===== src/rtl/spam_master_arbiter_pkg.sv =====
// ----------------------------------------------------------------------------
// Module   : spam_master_arbiter_pkg
// Purpose  : SPAM bus field widths, device IDs and arbiter state encodings.
// Revision : 1.0 - initial release
// ----------------------------------------------------------------------------
`default_nettype none

package spam_master_arbiter_pkg;

  localparam int SPAM_DID_HI  = 3;
  localparam int SPAM_ADDR_HI = 23;
  localparam int SPAM_DATA_HI = 31;

  localparam logic [SPAM_DID_HI:0] SPAM_DID_CONSOLE = 4'h1;
  localparam logic [SPAM_DID_HI:0] SPAM_DID_TIMER   = 4'h2;
  localparam logic [SPAM_DID_HI:0] SPAM_DID_GPIO    = 4'h3;
  localparam logic [SPAM_DID_HI:0] SPAM_DID_SPI     = 4'h4;

  localparam logic [1:0] SPAM_ARB_IDLE = 2'd0;
  localparam logic [1:0] SPAM_ARB_WAIT = 2'd1;
  localparam logic [1:0] SPAM_ARB_ACK  = 2'd2;

endpackage

`default_nettype wire


===== src/rtl/spam_rr_pick.sv =====
// ----------------------------------------------------------------------------
// Module   : spam_rr_pick
// Purpose  : Combinational round-robin picker; first request after 'last'.
// Revision : 1.0 - initial release
// ----------------------------------------------------------------------------
`default_nettype none

module spam_rr_pick #(
  parameter int NREQ = 4,
  localparam int IDXW = (NREQ > 1) ? $clog2(NREQ) : 1
) (
  input  logic [NREQ-1:0] req,
  input  logic [IDXW-1:0] last,
  output logic            any,
  output logic [IDXW-1:0] grant
);

  // Scan farthest-first so the nearest requester after 'last' overwrites.
  always_comb begin
    any   = 1'b0;
    grant = '0;
    for (int k = NREQ; k >= 1; k--) begin
      if (req[(int'(last) + k) % NREQ]) begin
        any   = 1'b1;
        grant = IDXW'((int'(last) + k) % NREQ);
      end
    end
  end

endmodule

`default_nettype wire


===== src/rtl/spam_master_arbiter.sv =====
// ----------------------------------------------------------------------------
// Module   : spam_master_arbiter
// Purpose  : Round-robin sharing of the single SPAM master port, with timeout.
// Revision : 1.0 - initial release
// ----------------------------------------------------------------------------
`default_nettype none

module spam_master_arbiter
  import spam_master_arbiter_pkg::*;
#(
  parameter int NREQ    = 4,
  parameter int TIMEOUT = 16
) (
  input  logic                          clk,
  input  logic                          rst,
  input  logic [NREQ-1:0]               req_valid,
  input  logic [NREQ-1:0]               req_r_nw,
  input  logic [NREQ*(SPAM_DID_HI+1)-1:0]  req_did,
  input  logic [NREQ*(SPAM_ADDR_HI+1)-1:0] req_addr,
  input  logic [NREQ*(SPAM_DATA_HI+1)-1:0] req_wdata,
  output logic [NREQ-1:0]               req_ack,
  output logic                          req_err,
  output logic [SPAM_DATA_HI:0]         req_rdata,
  output logic                          spamo_valid,
  output logic                          spamo_r_nw,
  output logic [SPAM_DID_HI:0]          spamo_did,
  output logic [SPAM_ADDR_HI:0]         spamo_addr,
  output logic [SPAM_DATA_HI:0]         spamo_data,
  input  logic                          spami_busy_b,
  input  logic [SPAM_DATA_HI:0]         spami_data
);

  localparam int IDXW = (NREQ > 1) ? $clog2(NREQ) : 1;
  localparam int CW   = $clog2(TIMEOUT);
  localparam int DIDW = SPAM_DID_HI + 1;
  localparam int AW   = SPAM_ADDR_HI + 1;
  localparam int DW   = SPAM_DATA_HI + 1;
  localparam logic [CW-1:0] CNT_LAST = CW'(TIMEOUT - 1);

  logic [1:0]      state_q, state_d;
  logic [IDXW-1:0] grant_q, grant_d;
  logic [IDXW-1:0] rr_last_q, rr_last_d;
  logic [CW-1:0]   cnt_q, cnt_d;
  logic [NREQ-1:0] req_ack_q, req_ack_d;
  logic            req_err_q, req_err_d;
  logic [DW-1:0]   req_rdata_q, req_rdata_d;
  logic            spamo_valid_q, spamo_valid_d;
  logic            spamo_r_nw_q, spamo_r_nw_d;
  logic [DIDW-1:0] spamo_did_q, spamo_did_d;
  logic [AW-1:0]   spamo_addr_q, spamo_addr_d;
  logic [DW-1:0]   spamo_data_q, spamo_data_d;

  logic            w_any;
  logic [IDXW-1:0] w_pick;
  logic [NREQ-1:0] w_ack_onehot;

  spam_rr_pick #(.NREQ(NREQ)) u_pick (
    .req   (req_valid),
    .last  (rr_last_q),
    .any   (w_any),
    .grant (w_pick)
  );

  assign w_ack_onehot = NREQ'(1) << grant_q;

  always_ff @(posedge clk) begin
    if (rst) begin
      state_q       <= SPAM_ARB_IDLE;
      grant_q       <= '0;
      rr_last_q     <= IDXW'(NREQ - 1);
      cnt_q         <= '0;
      req_ack_q     <= '0;
      req_err_q     <= 1'b0;
      req_rdata_q   <= '0;
      spamo_valid_q <= 1'b0;
      spamo_r_nw_q  <= 1'b0;
      spamo_did_q   <= '0;
      spamo_addr_q  <= '0;
      spamo_data_q  <= '0;
    end else begin
      state_q       <= state_d;
      grant_q       <= grant_d;
      rr_last_q     <= rr_last_d;
      cnt_q         <= cnt_d;
      req_ack_q     <= req_ack_d;
      req_err_q     <= req_err_d;
      req_rdata_q   <= req_rdata_d;
      spamo_valid_q <= spamo_valid_d;
      spamo_r_nw_q  <= spamo_r_nw_d;
      spamo_did_q   <= spamo_did_d;
      spamo_addr_q  <= spamo_addr_d;
      spamo_data_q  <= spamo_data_d;
    end
  end

  always_comb begin
    state_d = state_q;
    case (state_q)
      SPAM_ARB_IDLE: if (w_any) state_d = SPAM_ARB_WAIT;
      SPAM_ARB_WAIT: if (spami_busy_b || cnt_q == CNT_LAST) state_d = SPAM_ARB_ACK;
      SPAM_ARB_ACK:  state_d = SPAM_ARB_IDLE;
      default:       state_d = SPAM_ARB_IDLE;
    endcase
  end

  always_comb begin
    grant_d       = grant_q;
    rr_last_d     = rr_last_q;
    cnt_d         = cnt_q;
    req_ack_d     = '0;
    req_err_d     = req_err_q;
    req_rdata_d   = req_rdata_q;
    spamo_valid_d = 1'b0;
    spamo_r_nw_d  = spamo_r_nw_q;
    spamo_did_d   = spamo_did_q;
    spamo_addr_d  = spamo_addr_q;
    spamo_data_d  = spamo_data_q;
    case (state_q)
      SPAM_ARB_IDLE: begin
        if (w_any) begin
          spamo_valid_d = 1'b1;
          spamo_r_nw_d  = req_r_nw[w_pick];
          spamo_did_d   = req_did[int'(w_pick)*DIDW +: DIDW];
          spamo_addr_d  = req_addr[int'(w_pick)*AW +: AW];
          spamo_data_d  = req_wdata[int'(w_pick)*DW +: DW];
          grant_d       = w_pick;
          rr_last_d     = w_pick;
          cnt_d         = '0;
        end
      end
      SPAM_ARB_WAIT: begin
        // A response in the expiring cycle still counts as a good completion.
        if (spami_busy_b) begin
          req_rdata_d = spami_data;
          req_err_d   = 1'b0;
          req_ack_d   = w_ack_onehot;
        end else if (cnt_q == CNT_LAST) begin
          req_rdata_d = '1;
          req_err_d   = 1'b1;
          req_ack_d   = w_ack_onehot;
        end else begin
          cnt_d = cnt_q + 1'b1;
        end
      end
      SPAM_ARB_ACK: req_err_d = 1'b0;
      default: ;
    endcase
  end

  assign req_ack     = req_ack_q;
  assign req_err     = req_err_q;
  assign req_rdata   = req_rdata_q;
  assign spamo_valid = spamo_valid_q;
  assign spamo_r_nw  = spamo_r_nw_q;
  assign spamo_did   = spamo_did_q;
  assign spamo_addr  = spamo_addr_q;
  assign spamo_data  = spamo_data_q;

endmodule

`default_nettype wire


===== config.mk =====
export PLATFORM = ihp-sg13g2
export DESIGN_NAME = spam_master_arbiter
export DESIGN_NICKNAME = d
export VERILOG_FILES = /design/src/rtl/spam_master_arbiter_pkg.sv /design/src/rtl/spam_rr_pick.sv /design/src/rtl/spam_master_arbiter.sv
export SDC_FILE = /design/constraint.sdc
export NUM_CORES = 1
export LEC_CHECK = 0
export BUFFER_PORTS_ARGS = -buffer_cell sg13g2_buf_2
export CORE_UTILIZATION = 37
export CTS_BUF_LIST = sg13g2_buf_16
export DETAILED_ROUTE_END_ITERATION = 10
export GPL_TIMING_DRIVEN = 0
export PLACE_DENSITY = 0.65
export SLEW_MARGIN = 20
export SYNTH_ARGS = -nofsm -noshare
export SYNTH_HDL_FRONTEND = slang
export SYNTH_SLANG_ARGS = --single-unit

===== constraint.sdc =====
create_clock -name clk -period 4.17 [get_ports clk]
set_clock_uncertainty 0.2 [all_clocks]
set_input_delay 0.6255 -clock clk [delete_from_list [all_inputs] [get_ports clk]]
set_output_delay 0.6255 -clock clk [all_outputs]
set_load 0.005 [all_outputs]

==> results.toml, run 1 <==
[die]
initial_core_util = 0.380
die_h_um = 221
core_mm2 = 0.0337
dieArea_mm2 = 0.0489
io_pins = 382
die_x_um = 221
rows = 48
taps = 0

[timing]
relSlewSlack = 0.838
setup_violations = 0
setup_ws_ns = 1.93
period_needed_ns = 2.24
rsz0062_at_grt = "no"
finalMaxSlewViolations = 0
finalSetupTns_ns = 0
min_period_over_period = 0.538
drv_fanout = 3
fmax_mhz = 446
hold_viol = 0
worstMarginPinSlew_ns = 0.406

[finish]
nFillCells = 1977
areaGrowthSynthToFinish_pct = 43.8
fin_nets = 1679
seqCellArea_mm2 = 0.00534
multi_input_area_mm2 = 0.00644
instances_no_fill = 1397
antenna_cells = 0
drive_above_1_share = 0.346
final_area_mm2 = 0.0184

[detailed_routing]
wl_metal3_mm = 20.9
final_antenna_net_count = 0
drc_errors = 0
post_drt_wl_per_cell_um = 30.7
drt_wl_total_mm = 42.8
vias = 7945
metal4_length_mm = 1.26
drtPass1Iterations = 4
drt_iter0_drc = 460
wl_metal2_mm = 20.7
viasPerCell = 5.69

[global_routing]
grt_usage = 0.112
grt_pass1_wl_mm = 60.8
grt_max_degree = 17
grt_pass1_vias = 8271
antenna_found_initial = 0
overflow = 0

[cts]
clk_root_buffer_cell = "buf_16"
ctsHoldBuffers = 0
cts_repair_resize_count = 0
cts_buffer_depth = 2
clkLatencyLatePin_ns = 0.22
cts_made_buffers = 17
clkTransAtPathRegs_ns = 0.03
postCtsSetupRepairBufs = 0
cts_tree = "built"
htree_num_levels = 4
cts_num_sinks = 109

[min_path]
min_path_type = "reg -> reg"

[critical_path]
critPathLaunchType = "input pin"
slowest_stage = "nor4_2"
worst_ep_arrival_time_ns = 2.13
critPathMaxStageDelay_ns = 0.23
end_kind = "register"
critPathKind = "in -> reg"
critPathMaxFanout = 8
critPathRequiredTime_ns = 4.05
crit_chain = "buf_2 > nor4_2 > nor3_2 > nor2_2 > buf_4 > buf_1 > buf_2 > buf_1 > nand4_1 > o21ai_1"

[placed_design]
place_inst = 1373
dpl-instance-area_mm2 = 0.0176
pre_cts_ws_ns = 1.65
portBuffers = 380
dpl.hpwl_mm = 36.5
place.gp.congestion = 0.615

[run]
maxCapViolCount = 0

[synthesis]
synth_ff_type = "dfrbpq_1"
synthCells = 807
yosys_warnings = 1
synth_area_leaders = "dfrbpq_1 (42%), o21ai_1 (7.6%), nand3_1 (7.3%)"
synth_area_per_cell_um2 = 15.9
synth.most_common_cell = "dfrbpq_1"
seq_area_frac_synth = 0.417
synth_top_area_cell = "dfrbpq_1"
synth_commonest_cells = "dfrbpq_1 (109), o21ai_1 (107), nand3_1 (103)"
synth_top_area_share = 0.417
ys_types = 35
synthesis.area_mm2 = 0.0128
synth_seq_cells = 109

[status]
outcome = "finished with violations"
violations = "fanout limit"

[power_and_ir_drop]
p_per_area_mw_per_mm2 = 176
leakagePower_uw = 1.06
vdd_drop_max_v = 0.00381
[cell families after synthesis]
group / Yosys count / share of synthesized area
other cells: 1 / 0.000566
compound gates: 229 / 0.209
flops: 109 / 0.417
mux: 12 / 0.0341
buf+inv: 100 / 0.0804
simple gates: 356 / 0.259
[where the power goes]
group          internal (µW)  total (µW)  switching [µW]
Combinational            346         736             390
Clock                    590         898             306
Sequential              1580        1620            39.0
[worst paths after layout]
| path | start | endpoint | slack [ns] | cells after the start |
|---|---|---|---|---|
| max | req_valid[3] | cnt_q[2] | 1.93 | 10 |
| min | grant_q[1] | req_ack[3] | 0.1 | 1 |
| max reg2reg | rr_last_q[1] | spamo_addr[7] | 2.28 | 9 |
| min reg2reg | grant_q[1] | req_ack[3] | 0.1 | 1 |
[critical path, delay by kind of cell]
family	cells	cell delay, ns
buffers and inverters	5	0.75
AND/OR/NAND/NOR	4	0.64
AO/OA/AOI/OAI	1	0.11
[placed cells by master (no fill, tap or decap), types with 2 or more instances in the layout]
master,netlist,layout
buf_1,64,146
dfrbpq_1,109,109
buf_4,3,3
a221oi_1,50,50
nand2_1,8,8
nand3_1,103,103
nor2b_2,3,3
tiehi,1,109
nand4_1,3,3
buf_8,4,4
nor2b_1,6,6
nor2_1,72,72
a21o_1,14,14
mux4_1,11,11
a21oi_2,51,51
a21oi_1,5,5
buf_2,16,396
a22oi_1,2,2
nor3_1,35,35
or3_1,51,51
and2_1,65,65
buf_16,5,22
nand2b_1,2,2
inv_1,7,10
o21ai_1,107,107
[registers in the layout (all words and copies together) (netlist names)]
name,flops
req_ack,4
spamo_r_nw,1
spamo_data,32
cnt_q,4
grant_q,2
req_rdata,32
state_q,2
spamo_did,4
req_err,1
rr_last_q,2
spamo_valid,1
spamo_addr,24
[metal layers]
metal   track usage  vias up  part of all wire
Metal5            0        -           0.00023
Metal4      0.00207        2             0.029
Metal3        0.196      203              0.49
Metal2        0.256     3641              0.48
Metal1            -     4099                 -
[area by class of cell]
class / instances / area share
Inverter: 8 / 0.00305
Clock inverter: 3 / 0.000886
Buffer: 92 / 0.0529
Multi-Input combinational cell: 597 / 0.349
Timing Repair Buffer: 462 / 0.219
Tie cell: 109 / 0.0429
Clock buffer: 17 / 0.0418
Sequential cell: 109 / 0.290
[stage by stage]
stage / hold slack [ns] / total power [µW] / utilization
6_report: 0.0962 / 3250 / 0.547
2_1_floorplan: 0.0606 / 2010 / -
4_1_cts: 0.0918 / 3260 / 0.546
3_3_place_gp: 0.0819 / 2310 / 0.506
5_1_grt: 0.0935 / 3370 / 0.547
3_5_place_dp: 0.0840 / 2360 / 0.523
Power figures use the tool's default switching activity.
==> run 2: changes to the inputs <==
- PLACE_DENSITY: 0.65 -> 0.68
- clock period: 4.17 -> 1.94 ns (I/O delays scaled with it)
==> results.toml, run 2 (synthesis results as in run 1) <==
[die]
io_pins = 382
die_h_um = 221
die_x_um = 221
taps = 0
dieArea_mm2 = 0.0489
rows = 48
core_mm2 = 0.0337
initial_core_util = 0.380

[timing]
finalMaxSlewViolations = 0
holdWs_ns = 0.0528
hold_viol = 0
rsz0062_at_grt = "yes"
worstMarginPinSlew_ns = 0.288
setup_ws_ns = 0.141
fmax_mhz = 556
period_needed_ns = 1.80
setup_violations = 0
drv_fanout = 1
min_period_over_period = 0.927
relSlewSlack = 0.885

[finish]
drive_above_1_share = 0.352
fin_nets = 1683
final_common_cell = "buf_2"
final_area_mm2 = 0.0185
antenna_cells = 0
areaGrowthSynthToFinish_pct = 44.1
mostFrequentLayoutCells = "buf_2 (405), buf_1 (141), dfrbpq_1 (109), tiehi (109), o21ai_1 (107)"

[cts]
htree_num_levels = 4
clkTransAtPathRegs_ns = 0.03
cts_made_buffers = 17
clkLatencyLatePin_ns = 0.22
cts_buffer_depth = 2
cts_num_sinks = 109
clk_root_buffer_cell = "buf_16"
cts_tree = "built"

[status]
violations = "fanout limit"
outcome = "finished with violations"

[min_path]
min_path_type = "in -> reg"
holdPathEnd = "req_rdata[27]"
whs_path_depth = 3
min_from = "spami_data[27]"

[run]
maxCapViolCount = 0

[power_and_ir_drop]
switching_share = 0.227
leakagePower_uw = 1.07
clkPwrFrac = 0.276
switchingPower_uw = 1590
pwr-share-seq = 0.496
p_int_uw = 5410
combPwrFrac = 0.228
vdd_drop_max_v = 0.00820
p_per_area_mw_per_mm2 = 379

[global_routing]
antenna_found_initial = 0
grt_max_degree = 17
grt_pass1_wl_mm = 61.9
grt_pass1_vias = 8366
overflow = 0
grt_usage = 0.114

[detailed_routing]
drtPass1Iterations = 5
drt_wl_total_mm = 43.1
drc_errors = 0
vias = 8023
post_drt_wl_per_cell_um = 30.8
final_antenna_net_count = 0
drt_iter0_drc = 439
viasPerCell = 5.73

[critical_path]
critPathLaunchType = "register"
critPathRequiredTime_ns = 1.84
worstReg2RegStart = "state_q[1]"
critPathMaxFanout = 8
rr_endpoint = "spamo_data[12]"
cp-startpoint = "state_q[1]"
critPathKind = "reg -> reg"
worst_ep_arrival_time_ns = 1.70
rr_worst_depth = 11
end_kind = "register"
reg2reg_slack_ns = 0.14

[placed_design]
portBuffers = 380
dpl-instance-area_mm2 = 0.0177
place.gp.congestion = 0.620
dpl.hpwl_mm = 36.6
pre_cts_ws_ns = -0.259
[run 2: cell count changes in the layout (fill, tap and decap cells not counted)]
cell and delta:
buf_1 -5, buf_2 +9
[run 2: worst max path at each step]
stage                           endpoint  slack, ns  cells after the start
after floorplan           spamo_addr[12]       0.47                      7
after global placement     spamo_addr[8]       0.07                      8
after detailed placement   spamo_addr[7]      -0.26                     11
after CTS                  spamo_addr[7]       0.03                      9
after global routing       spamo_addr[7]      -0.02                     10
final                     spamo_data[12]       0.14                     11
[run 2: metal layers]
layer / up-vias / track usage / part of all wire / wire length [µm]
Metal1: 4110 / - / - / -
Metal2: 3657 / 0.260 / 0.48 / 20500
Metal3: 252 / 0.198 / 0.49 / 21000
Metal4: 4 / 0.00368 / 0.037 / 1580
Metal5: - / 0 / 0.00049 / 21
[run 2: power groups by stage]
stage | logic [µW] | registers (µW) | clock network (µW)
floorplan | 831 | 3490 | 0
global placement | 1460 | 3490 | 0
detailed placement | 1570 | 3500 | 0
CTS | 1580 | 3480 | 1970
global route | 1730 | 3500 | 2040
finish | 1590 | 3480 | 1930
[run 2: worst max-delay path, stage by stage, from the launching register on]
cell and delay (ns):
dfrbpq_1 0.18, buf_8 0.08, nor3_2 0.16, nand2b_2 0.07
buf_4 0.13, inv_8 0.04, nand4_1 0.15, buf_8 0.16
buf_16 0.09, buf_1 0.18, a21oi_2 0.13, or3_1 0.11
[run 2: what timing repair did]
item / in CTS / in global routing
gates resized for setup: 2 / 7
hold buffers: 0 / 0
setup buffers: 0 / 2
endpoints found under the setup margin: 1 / 46
pin swaps: 1 / 2
[run 2: stage by stage]
| stage | cells | setup TNS, ns | util | total power [µW] |
|---|---|---|---|---|
| after global placement | 1295 | 0 | 0.506 | 4960 |
| after global routing | 1401 | -0.0234 | 0.548 | 7270 |
| after detailed placement | 1379 | -6.90 | 0.524 | 5080 |
| final | 1401 | 0 | 0.548 | 7000 |
| after floorplan | 915 | 0 | - | 4320 |
| after CTS | 1399 | 0 | 0.547 | 7030 |
[run 2: final cells by class]
class,count,area (µm²)
Sequential cell,109,5340
Fill cell,1932,15200
Multi-Input combinational cell,597,6440
Buffer,92,974
Inverter,8,56.2
Tie cell,109,791
Clock buffer,17,771
Clock inverter,3,16.3
Timing Repair Buffer,466,4090
